<file path="src/rtl/ifetch_pkg.sv">
// Shared types and constants for the instruction fetch unit.
// IFETCH_MISALIGN_TRAP_EN adds the HALT state used by the misalign trap.
package ifetch_pkg;

`ifdef IFETCH_MISALIGN_TRAP_EN
  typedef enum logic [1:0] {
    FETCH = 2'd0,
    HOLD  = 2'd1,
    HALT  = 2'd2
  } ifetch_state_e;
`else
  typedef enum logic [1:0] {
    FETCH = 2'd0,
    HOLD  = 2'd1
  } ifetch_state_e;
`endif

  localparam logic [1:0] JUMP_NONE = 2'b00;
  localparam logic [1:0] JUMP_J    = 2'b01;
  localparam logic [1:0] JUMP_JR   = 2'b10;

  localparam int OP_W      = 6;
  localparam int OP_LSB    = 26;
  localparam int OP_MSB    = OP_LSB + OP_W - 1;
  localparam int FUNCT_W   = 6;
  localparam int FUNCT_LSB = 0;
  localparam int FUNCT_MSB = FUNCT_LSB + FUNCT_W - 1;
  localparam int IMM_W     = 16;
  localparam int JIDX_W    = 26;

endpackage

</file>
<file path="src/rtl/next_pc.sv">
// Combinational next-PC select: jr > j/jal > taken branch > pc+4.
// Also flags a next PC whose low two bits are non-zero.
module next_pc
  import ifetch_pkg::*;
#(
  parameter int n = 32
) (
  input  logic [n-1:0] pc_plus4_i,
  input  logic [31:0]  instr_i,
  input  logic         pcsrc_i,
  input  logic [1:0]   jump_i,
  input  logic [n-1:0] jr_target_i,
  output logic [n-1:0] npc_o,
  output logic         misalign_o
);

  logic [n-1:0] br_off;
  logic [n-1:0] br_tgt;
  logic [n-1:0] j_tgt;
  logic         sel_jr;
  logic         sel_j;
  logic         sel_br;

  assign br_off = {{(n-IMM_W-2){instr_i[IMM_W-1]}},
                   instr_i[IMM_W-1:0], 2'b00};
  assign br_tgt = pc_plus4_i + br_off;
  assign j_tgt  = {pc_plus4_i[n-1:JIDX_W+2],
                   instr_i[JIDX_W-1:0], 2'b00};

  // Priority folded into one-hot selects
  assign sel_jr = (jump_i == JUMP_JR);
  assign sel_j  = (jump_i == JUMP_J);
  assign sel_br = pcsrc_i && !sel_jr && !sel_j;

  always_comb begin
    npc_o = pc_plus4_i;
    unique case (1'b1)
      sel_jr:  npc_o = jr_target_i;
      sel_j:   npc_o = j_tgt;
      sel_br:  npc_o = br_tgt;
      default: npc_o = pc_plus4_i;
    endcase
  end

  assign misalign_o = |npc_o[1:0];

endmodule

</file>
<file path="src/rtl/instr_fetch.sv">
// Instruction fetch: PC, imem req/ack, instruction register, next PC.
// IFETCH_MISALIGN_TRAP_EN traps misaligned next PCs into HALT.
module instr_fetch
  import ifetch_pkg::*;
#(
  parameter int           n        = 32,
  parameter logic [n-1:0] RESET_PC = '0
) (
  input  logic         clk,
  input  logic         rst_n,
  output logic         imem_req,
  output logic [n-1:0] imem_addr,
  input  logic [31:0]  imem_rdata,
  input  logic         imem_ack,
  input  logic         pcsrc,
  input  logic [1:0]   jump,
  input  logic [n-1:0] jr_target,
  input  logic         retire,
  output logic [31:0]  instr,
  output logic [5:0]   op,
  output logic [5:0]   funct,
  output logic         instr_valid,
  output logic [n-1:0] pc,
  output logic [n-1:0] pc_plus4,
  output logic         misalign
);

  ifetch_state_e state_q, state_d;
  logic [n-1:0]  pc_q, pc_d;
  logic [31:0]   instr_q, instr_d;
  logic          req_q, req_d;
  logic [n-1:0]  pc4;
  logic [n-1:0]  npc_raw;
  logic          npc_mis;
  logic [n-1:0]  npc;

  assign pc4 = pc_q + {{(n-3){1'b0}}, 3'd4};

  next_pc #(
    .n (n)
  ) u_next_pc (
    .pc_plus4_i  (pc4),
    .instr_i     (instr_q),
    .pcsrc_i     (pcsrc),
    .jump_i      (jump),
    .jr_target_i (jr_target),
    .npc_o       (npc_raw),
    .misalign_o  (npc_mis)
  );

`ifdef IFETCH_MISALIGN_TRAP_EN
  logic mis_q, mis_d;

  assign npc      = npc_raw;
  assign misalign = mis_q;
`else
  // No trap: a misaligned target is silently word-aligned
  assign npc      = npc_mis ? {npc_raw[n-1:2], 2'b00} : npc_raw;
  assign misalign = 1'b0;
`endif

  always_comb begin
    state_d = state_q;
    pc_d    = pc_q;
    instr_d = instr_q;
    req_d   = req_q;
`ifdef IFETCH_MISALIGN_TRAP_EN
    mis_d   = mis_q;
`endif
    unique case (state_q)
      FETCH: begin
        req_d = 1'b1;
        if (req_q && imem_ack) begin
          instr_d = imem_rdata;
          req_d   = 1'b0;
          state_d = HOLD;
        end
      end
      HOLD: begin
        req_d = 1'b0;
        if (retire) begin
`ifdef IFETCH_MISALIGN_TRAP_EN
          if (npc_mis) begin
            mis_d   = 1'b1;
            state_d = HALT;
          end else begin
            pc_d    = npc;
            req_d   = 1'b1;
            state_d = FETCH;
          end
`else
          pc_d    = npc;
          req_d   = 1'b1;
          state_d = FETCH;
`endif
        end
      end
`ifdef IFETCH_MISALIGN_TRAP_EN
      HALT: begin
        req_d = 1'b0;
      end
`endif
      default: begin
        req_d   = 1'b0;
        state_d = FETCH;
      end
    endcase
  end

  always_ff @(posedge clk or negedge rst_n) begin
    if (!rst_n) begin
      state_q <= FETCH;
      pc_q    <= RESET_PC;
      instr_q <= '0;
      req_q   <= 1'b0;
`ifdef IFETCH_MISALIGN_TRAP_EN
      mis_q   <= 1'b0;
`endif
    end else begin
      state_q <= state_d;
      pc_q    <= pc_d;
      instr_q <= instr_d;
      req_q   <= req_d;
`ifdef IFETCH_MISALIGN_TRAP_EN
      mis_q   <= mis_d;
`endif
    end
  end

  assign imem_req    = req_q;
  assign imem_addr   = pc_q;
  assign instr       = instr_q;
  assign op          = instr_q[OP_MSB:OP_LSB];
  assign funct       = instr_q[FUNCT_MSB:FUNCT_LSB];
  assign instr_valid = (state_q == HOLD);
  assign pc          = pc_q;
  assign pc_plus4    = pc4;

endmodule

</file>
<file path="config.mk">
export PLATFORM = ihp-sg13g2
export DESIGN_NAME = instr_fetch
export DESIGN_NICKNAME = d
export VERILOG_FILES = /design/src/rtl/ifetch_pkg.sv /design/src/rtl/next_pc.sv /design/src/rtl/instr_fetch.sv
export SDC_FILE = /design/constraint.sdc
export NUM_CORES = 1
export LEC_CHECK = 0
export BUFFER_PORTS_ARGS = -buffer_cell sg13g2_buf_4
export CAP_MARGIN = 20
export CORE_ASPECT_RATIO = 0.7
export CORE_MARGIN = 22
export CORE_UTILIZATION = 32
export CTS_CLUSTER_SIZE = 4
export DETAILED_ROUTE_END_ITERATION = 12
export SLEW_MARGIN = 20
export SYNTH_ARGS = -nofsm -noshare
export SYNTH_HDL_FRONTEND = slang
export SYNTH_HIERARCHICAL = 1
export SYNTH_SLANG_ARGS = --single-unit
</file>
<file path="constraint.sdc">
create_clock -name clk -period 6.4 [get_ports clk]
set_input_delay 0.32 -clock clk [delete_from_list [all_inputs] [get_ports clk]]
set_output_delay 0.32 -clock clk [all_outputs]
set_load 0.05 [all_outputs]
</file>
==> results.toml, run 1 <==
[cts]
cts_root_buffer = "buf_8"
clkTransAtPathRegs_ns = 0.03
resized_after_cts = 0
holdBufCountCts = 0
worstSkewPairLatency_ns = 0.30
cts_tree = "done"
postCtsSetupRepairBufs = 0
cts_made_buffers = 17
cts_sinks = 66
cts-htree-levels = 4
clock_path_buffers = 2

[logic_synthesis]
syn-num-nets = 848
yosys_top_cell_by_area = "dfrbpq_1"
synth-warning-count = 4
ys_types = 39
synth_top_cell_area_share_pct = 30.4
synth_seq_area_share_pct = 30.4
synth_top_cells_by_count = "81 x buf_1, 66 x dfrbpq_1, 65 x mux2_1"
synth.area.top_cells = "dfrbpq_1 30%, mux2_1 11%, buf_1 5.5%"
ys_seq_elements = 66
post_synth_instance_area_um2 = 10600
post_synth_inst_count = 777
yosys_most_used_dff = "dfrbpq_1"
synthMostInstantiatedCell = "buf_1"
synthesis.area_per_instance_um2 = 13.7

[sta]
max_fanout_violation_count = 1
upper_clock_frequency_limit_ghz = 0.297
rsz0062_at_grt = "false"
clock-skew-final_ns = 0.00597
min_period_over_period_pct = 52.6
relSlewSlack_pct = 80.5
whs_ns = 0.207
slew_viol_final = 0
min_period_ns = 3.37
timing_worst_slew_pin_value_ns = 0.488
setup_violations = 0
setup_total_negative_slack_ns = 0
hold_viol_final = 0

[drt]
route.final.wire_length_mm = 32.8
route.metal3.wl_mm = 17.8
metal4_length_um = 613
ant_nets = 0
wl_per_cell_um = 33.5
detailedRoute.firstPassIterationCount = 4
drt_iter0_markers = 313
routed_metal2_length_mm = 14.4
dr_vias = 6082
via_per_inst = 6.21
post-route-drc-count = 0

[floorplan]
io_pins = 214
chipHeight_um = 197
dieWidth_um = 262
tapCellCount = 0
floorplan.initialDensity_pct = 32.4
core_region_area_um2 = 32900
placementRows = 40
dieArea_um2 = 51500

[worst_setup_path]
cp.required_ns = 6.58
timing.critical_path.from_type = "flip-flop"
worst-setup-path-type = "flip-flop to flip-flop"
critical_path_arrival_ns = 3.54
end_kind = "flip-flop"
timing.critical_path.fanout_max = 8
setup_slack_of_the_most_critical_reg_to_reg_path_ns = 3.03

[cells_and_area]
diodes = 0
post-route-cell-area_um2 = 14000
area.growth.synth_to_final_pct = 31.8
num-nets-final = 1038
layout-drive-gt1-share_pct = 25.0
layout.cells.non_filler = 979

[grt]
globalRouteOverflowTotal = 0
maximum_number_of_pins_on_one_net_before_global_route_repair = 17
metal4_usage_pct = 0.237
top_usage_layer = "Metal2"
grt_first_pass_wirelength_mm = 48.0
via_count_of_the_first_global_routing_pass = 6386
use_metal2_pct = 16.9
antenna_violations_before_repair = 0
global_route_metal3_usage_pct = 16.3
grt_util_all_layers_pct = 8.36

[placement]
detailedPlacementHpwl_mm = 27.5
dpl.cell_count = 948
place_area_um2 = 13200
routabilityCongestion = 0.618
numPortBuffers = 212

[power_and_ir_drop]
fin_total_pwr_uw = 4050
total_leakage_power_uw = 1.27
cellPowerDensity_nw_per_um2 = 289
ir_worst_vdd_v = 0.00687

[flow_run]
number_of_maximum_capacitance_violations = 0

[outcome]
status = "complete, but fails checks"
failing_checks = "max-fanout violations"

[min_path]
holdCritPathClass = "input port to asynchronous set/reset pin"
## state kept, by name (all words and copies together), names as in the netlist
signal / cells
imem_addr: 32
instr: 32
imem_req: 1
state_q: 1
## cell usage in the layout, fill, tap and decap left out, drive strengths merged, types with 7 or more instances in the layout
master and n:
dfrbpq 66, and4 10, nand3 35, o21ai 56, xnor2 40, inv 74, a21oi 24, nor3 19
nand4 29, nand2b 17, a22oi 43, xor2 7, nor2 54, mux2 66, nor2b 10, or2 11
and2 26, nand2 51, a221oi 11, buf 288, a21o 17
## cell families after synthesis
group	share of synthesized area [%]
mux	11.3
compound gates	14.9
xor+xnor	6.42
simple gates	24.9
flops	30.4
other cells	0.0682
buf+inv	12.0
## report_power, final
part	internal, uW	switching, uW	total, uW
clock	380	171	552
combinational	912	1540	2450
sequential	836	213	1050
total	2130	1920	4050
## critical path, cell delays in order (launching register included)
cell and delay, ns:
dfrbpq_1 0.26, nand4_1 0.39, nor2_1 0.25, nand3_1 0.14
xnor2_1 0.25, xnor2_1 0.31, nor3_1 0.10, o21ai_1 0.09
nand4_1 0.29, a221oi_1 0.49, mux2_2 0.29, o21ai_1 0.10
a21oi_1 0.08, nand2b_1 0.09, mux2_1 0.11
## path summary, 6_finish.rpt
check	startpoint	to	cells after the start
worst min-delay path	rst_n	instr[21]	1
worst min register to register	instr[25]	instr[25]	1
max in group asynchronous	rst_n	imem_addr[8]	5
worst max register to register	imem_addr[3]	imem_addr[30]	14
worst max-delay path	imem_addr[3]	imem_addr[30]	14
min in group clk	imem_rdata[12]	instr[12]	2
## area by class of cell
cell class | instances | area (um2)
multi-input cells | 550 | 6120
fillers | 2071 | 18900
flip-flops and latches | 66 | 3230
clock buffers | 17 | 749
tie cells | 1 | 7.26
inverters | 60 | 328
repair buffers | 271 | 3510
clock inverters | 14 | 76.2
## through the flow
stage,setup slack [ns],utilization [%]
finish,3.03,42.6
global route,2.84,42.6
CTS,3.13,42.6
detailed placement,3.14,40.1
global placement,3.31,40.1
floorplan,3.17,-
## metal layers
layer | up-vias | part of all wire (%)
Metal1 | 3105 | -
Metal2 | 2859 | 44
Metal3 | 118 | 54
Metal4 | 0 | 1.9
Metal5 | - | 0
Note: power is estimated with default switching activity, not from simulation.
==> run 2: changes to the inputs <==
- ABC_AREA: default -> 1
- clock period: 6.4 -> 3.4 ns (I/O delays scaled with it)
==> run 2 against run 1 <==
  * The flow still finishes with violations (max-fanout violations)
  * Wire length shrank 14%
  * Cell count is 1.4% lower
  * Non-clock buffer count is 47 higher
  * Design area down 4.4%
  * Register-to-register slack got worse by 2.9 ns
  * Critical path depth up 12
  * Synthesized area shrank 14%
  * Worst setup slack worse by 2.9 ns
  * Global-route usage decreased by 0.34 points
  * Fmax rose by 3.9%
  * Sequential share of layout area increased by 1.1 points
  * Die area shrank 11%
  * Critical path type unchanged
  * Highest routed layer is now Metal5
==> results.toml, run 2 <==
[worst_setup_path]
slowest_stage_cell_cp = "nand4_1"
critical_path_arrival_ns = 3.41
timing.critical_path.from_type = "flip-flop"
cp_top_family = "simple AND/OR/NAND/NOR gates"
cp.required_ns = 3.57
cpPeakStageDelay_ns = 0.21
worst-setup-path-type = "flip-flop to flip-flop"
timing.critical_path.buf_inv = 4
end_kind = "flip-flop"
crit_path_frequent_cell = "nand2_2"
timing.critical_path.fanout_max = 4

[placement]
detailedPlacementHpwl_mm = 23.2
dpl.cell_count = 876
routabilityCongestion = 0.595
numPortBuffers = 212
place_ws_ns = -0.272

[cells_and_area]
diodes = 0
commonest_cells_after_routing_fill_and_taps_aside = "213 x buf_4, 98 x buf_1, 85 x inv_1"
area.growth.synth_to_final_pct = 46.8
layout-drive-gt1-share_pct = 32.6
layout.cells.non_filler = 965
layout_commonest_cell = "buf_4"
num-nets-final = 1023

[cts]
cts_root_buffer = "buf_8"
clock_path_buffers = 2
cts_made_buffers = 17
cts_tree = "done"
clkTransAtPathRegs_ns = 0.03
cts-htree-levels = 4
worstSkewPairLatency_ns = 0.29
cts_sinks = 66

[grt]
use_metal2_pct = 18.3
maximum_number_of_pins_on_one_net_before_global_route_repair = 17
top_usage_layer = "Metal2"
antenna_violations_before_repair = 0
grt_util_all_layers_pct = 8.02
global_route_metal3_usage_pct = 14.3
metal4_usage_pct = 0
globalRouteOverflowTotal = 0
grt_first_pass_wirelength_mm = 40.7
via_count_of_the_first_global_routing_pass = 5601

[sta]
clock-skew-final_ns = 0.00439
slew_viol_final = 0
relSlewSlack_pct = 87.1
setup_violations = 0
rsz0062_at_grt = "true"
hold_viol_final = 0
timing.final.ws_setup_ns = 0.160
timing_worst_slew_pin_value_ns = 0.324
min_period_over_period_pct = 95.3
upper_clock_frequency_limit_ghz = 0.309
max_fanout_violation_count = 1
min_period_ns = 3.24

[floorplan]
io_pins = 214
floorplan.initialDensity_pct = 32.4
tapCellCount = 0
dieWidth_um = 246
placementRows = 37
chipHeight_um = 185
core_region_area_um2 = 28200
dieArea_um2 = 45600

[power_and_ir_drop]
ir_worst_vdd_v = 0.00968
total_leakage_power_uw = 1.03
fin_total_pwr_uw = 7620
cellPowerDensity_nw_per_um2 = 568

[drt]
routed_metal2_length_mm = 13.6
wl_per_cell_um = 29.2
drt_iter0_markers = 237
route.final.wire_length_mm = 28.2
metal4_length_um = 930
dr_vias = 5447
post-route-drc-count = 0
ant_nets = 0
route.metal3.wl_mm = 13.6
detailedRoute.firstPassIterationCount = 4
via_per_inst = 5.64

[logic_synthesis]
synth_comb_area_leader = "simple AND/OR/NAND/NOR gates"
ys_seq_elements = 66
synth_compound_gate_area_share_pct = 11.8
synthMostInstantiatedCell = "nand2_1"
synth.area.top_cells = "dfrbpq_1 35%, mux2_1 9.1%, nand2_1 7.2%"
synth.area.mux_share_pct = 9.36
yosys_top_cell_by_area = "dfrbpq_1"
post_synth_instance_area_um2 = 9130
synth_simple_gate_area_share_pct = 27.2
ys_types = 32
synth-xor-area-share_pct = 5.57
synth_top_cell_area_share_pct = 35.4
post_synth_inst_count = 686
synthesis.area_per_instance_um2 = 13.3
yosys_most_used_dff = "dfrbpq_1"
synth-warning-count = 4
syn-num-nets = 757
synth_top_cells_by_count = "90 x nand2_1, 73 x inv_1, 66 x buf_1, 66 x dfrbpq_1, 59 x nand3_1"
synth_seq_area_share_pct = 35.4

[outcome]
status = "complete, but fails checks"
failing_checks = "max-fanout violations"

[min_path]
holdCritPathClass = "input port to flip-flop"

[flow_run]
number_of_maximum_capacitance_violations = 0
==> run 2: cell types whose count changed after synthesis, sizes merged, moves of 16 or more <==
| cell | change |
|---|---|
| a21o | -16 |
| a21oi | +23 |
| and2 | -23 |
| buf | -29 |
| mux2 | -19 |
| nand2 | +70 |
| nand3 | +24 |
| nand4 | -23 |
| o21ai | -23 |
| xnor2 | -26 |
==> run 2: final timing paths <==
kind	startpoint	endpoint	slack, ns	cells after the start
worst max-delay path	imem_addr[3]	imem_addr[29]	0.16	26
worst min-delay path	retire	state_q[0]	0.06	2
worst max register to register	imem_addr[3]	imem_addr[29]	0.16	26
worst min register to register	instr[20]	instr[20]	0.33	1
max in group asynchronous	rst_n	imem_addr[5]	2.39	5
min in group asynchronous	rst_n	imem_addr[29]	0.07	1
==> run 2: power by group <==
group          switching [uW]  total [uW]  internal [uW]
combinational            2930        4700           1770
sequential                317        1890           1570
clock                     315        1030            719
==> run 2: what timing repair did <==
action	CTS	global route
endpoints found under the setup margin	8	15
setup buffers	8	50
hold buffers	0	0
resized for setup	1	25
pin swaps	5	20
==> run 2: through the flow <==
stage | instance area, um2 | hold slack [ns] | utilization (%) | setup TNS [ns]
after floorplan | 9150 | 0.267 | - | -0.749
after global placement | 12000 | 0.327 | 42.7 | -0.110
after detailed placement | 12000 | 0.327 | 42.7 | -1.03
after CTS | 12900 | 0.0355 | 45.9 | -0.0138
after global routing | 13400 | 0.0383 | 47.5 | -0.386
final | 13400 | 0.0626 | 47.5 | 0
==> run 2: kinds of logic after synthesis <==
logic type,count (synthesis)
buffers and inverters,146
other,1
and+or+nand+nor,279
xor gates and xnor gates,35
DFF,66
muxes,47
AOI/OAI and AO/OA,112
==> run 2: routing by layer <==
metal,part of all wire (%),up-vias
Metal4,3.3,4
Metal3,48,126
Metal1,-,2830
Metal2,48,2487
Metal5,0.0071,-
==> run 2: layout make-up <==
type / instances / area (um2)
sequential: 66 / 3240
clock buffer: 18 / 757
inverter: 75 / 415
multi-input combinational: 473 / 5030
fill: 1726 / 14800
clock inverter: 14 / 76.2
timing repair buffer: 318 / 3870
tie: 1 / 7.26
==> run 3: changes to the inputs <==
- PLACE_DENSITY: default -> 0.64
- SYNTH_HIERARCHICAL: 1 -> default
==> run 3 against run 2 <==
  * The run still ends with max-fanout violations unresolved
  * Sequential share of layout area rose by 0.83 points
  * Sequential cell count fell by 2
  * Non-clock buffer count fell by 30
  * Total power fell by 8.0%
  * Global-route usage barely moved
  * Worst setup slack got worse by 0.025 ns
  * Design area fell by 6.3%
  * Combinational power fell by 9.6%
  * Critical endpoint is now imem_addr[31]
  * Largest power group unchanged
  * Highest routed layer is now Metal4
==> results.toml, run 3 <==
[sta]
upper_clock_frequency_limit_ghz = 0.306
min_period_ns = 3.26
whs_ns = 0.0483
clock-skew-final_ns = 0.00708
min_period_over_period_pct = 96.0
rsz0062_at_grt = "true"
setup_total_negative_slack_ns = 0
slew_viol_final = 0
relSlewSlack_pct = 81.5
hold_viol_final = 0
setup_violations = 0
max_fanout_violation_count = 1
timing_worst_slew_pin_value_ns = 0.464

[worst_setup_path]
timing.critical_path.from_type = "flip-flop"
critical_path_arrival_ns = 3.43
end_kind = "flip-flop"
rr_startpoint = "imem_addr[2]"
cpPeakStageDelay_ns = 0.19
crit_start = "imem_addr[2]"
worst-setup-path-type = "flip-flop to flip-flop"
slowest_stage_cell_cp = "dfrbpq_2"
cp.required_ns = 3.57
timing.critical_path.fanout_max = 4
crit_path_frequent_cell = "nand2_2"

[cts]
cts_made_buffers = 17
cts_tree = "done"
clock_path_buffers = 2
cts_root_buffer = "buf_8"
cts-htree-levels = 4
cts_sinks = 64
clkTransAtPathRegs_ns = 0.03
worstSkewPairLatency_ns = 0.30
holdBufCountCts = 0

[floorplan]
dieArea_um2 = 43300
core_region_area_um2 = 25800
io_pins = 214
dieWidth_um = 239
tapCellCount = 0
placementRows = 35
floorplan.initialDensity_pct = 33.1
chipHeight_um = 181

[logic_synthesis]
post_synth_inst_count = 672
synth_top_cells_by_count = "101 x inv_1, 74 x buf_1, 74 x nand2_1"
yosys_top_cell_by_area = "dfrbpq_1"
ys_seq_elements = 64
synth_seq_area_share_pct = 36.7
ys_types = 29
synth-warning-count = 1
synthesis.area_per_instance_um2 = 12.7
synth_top_cell_area_share_pct = 36.7
yosys_most_used_dff = "dfrbpq_1"
synth.area.top_cells = "dfrbpq_1 37%, xnor2_1 6.5%, inv_1 6.4%"
synthMostInstantiatedCell = "inv_1"
post_synth_instance_area_um2 = 8550

[cells_and_area]
finished_core_util_pct = 48.7
layout-drive-gt1-share_pct = 30.1
nFillCells = 1590
regArea_um2 = 3140
largest_reg_flops = 32
diodes = 0
area.growth.synth_to_final_pct = 46.9
commonest_cells_after_routing_fill_and_taps_aside = "202 x buf_4, 99 x inv_1, 96 x buf_1"
multi_input_comb_area_um2 = 4350
layout_commonest_cell = "buf_4"
num-nets-final = 979

[drt]
ant_nets = 0
post-route-drc-count = 0
route.final.wire_length_mm = 26.6
via_per_inst = 5.45
detailedRoute.firstPassIterationCount = 4
drt_iter0_markers = 183
wl_per_cell_um = 28.9
dr_vias = 5022

[min_path]
holdCritPathClass = "input port to flip-flop"
worst_hold_startpoint = "imem_rdata[24]"

[grt]
grt_util_all_layers_pct = 8.01
via_count_of_the_first_global_routing_pass = 5336
antenna_violations_before_repair = 0
maximum_number_of_pins_on_one_net_before_global_route_repair = 17
grt_first_pass_wirelength_mm = 39.0
globalRouteOverflowTotal = 0

[power_and_ir_drop]
ir_worst_vdd_v = 0.0246
total_leakage_power_uw = 0.917
cellPowerDensity_nw_per_um2 = 558

[placement]
detailedPlacementHpwl_mm = 22.2
numPortBuffers = 204
routabilityCongestion = 0.565

[outcome]
status = "complete, but fails checks"
failing_checks = "max-fanout violations"

[flow_run]
number_of_maximum_capacitance_violations = 0
run 3: cell count changes after synthesis, sizes merged, moves of 11 or more:
cell    change
inv        +27
nand2      -33
nor2       +41
xnor2      +24
mux2       -39
or2        -11
xor2       -18
nand3      -32
a221oi     +27
run 3: cell type report:
cell class	instances	area share, %
clock buffer	32	6.84
inverter	102	4.47
multi-input combinational	428	34.6
sequential	64	25.0
tie	7	0.405
timing repair buffer	288	28.6
run 3: where the power goes:
part | total, uW | internal, uW | switching [uW]
Clock | 1060 | 753 | 303
Sequential | 1700 | 1480 | 219
Combinational | 4250 | 1510 | 2730
run 3: what timing repair did:
action / 4_1_cts / 5_1_grt
endpoints found under the setup margin: 1 / 11
hold endpoints to repair: 0 / 0
setup buffers: 0 / 31
pin swaps: 1 / 29
gates resized for setup: 1 / 25
run 3: path summary, 6_finish.rpt:
check | endpoint | slack, ns | cells after the start
max | imem_addr[31] | 0.14 | 32
min | instr[24] | 0.05 | 3
max reg2reg | imem_addr[31] | 0.14 | 32
min reg2reg | instr[24] | 0.31 | 2
max in group asynchronous | imem_addr[6] | 2.42 | 5
min in group asynchronous | imem_addr[29] | 0.09 | 1
run 3: cells by family after synthesis:
logic type                share of synthesized area (%)
other                                            0.0849
and+or+nand+nor                                    24.0
xor gates and xnor gates                           6.96
DFF                                                36.7
muxes                                              1.70
AOI/OAI and AO/OA                                  17.3
buffers and inverters                              13.3
run 3: metrics by stage:
step | std cells | worst slack, ns | instance area (um2) | total power [uW]
floorplan | 678 | -0.0959 | 8600 | 4450
global placement | 858 | 0.206 | 11400 | 5780
detailed placement | 858 | 0.0962 | 11400 | 5820
CTS | 890 | 0.0194 | 12200 | 6910
global route | 921 | -0.208 | 12600 | 7400
finish | 921 | 0.135 | 12600 | 7010
run 3: critical path, delay by kind of cell, from the launching register on:
family / cells / cell delay [ns]
flip-flops: 1 / 0.19
XOR/XNOR: 2 / 0.34
buffers and inverters: 1 / 0.09
AND/OR/NAND/NOR: 28 / 2.42
AO/OA/AOI/OAI: 1 / 0.09
run 3: routing by layer:
metal	share of wire, %	GRT usage (%)	vias up	routed length (um)
Metal1	-	-	2685	-
Metal2	52	18.6	2277	13800
Metal3	47	13.9	60	12500
Metal4	1.2	0	0	327
Metal5	0	0	-	0
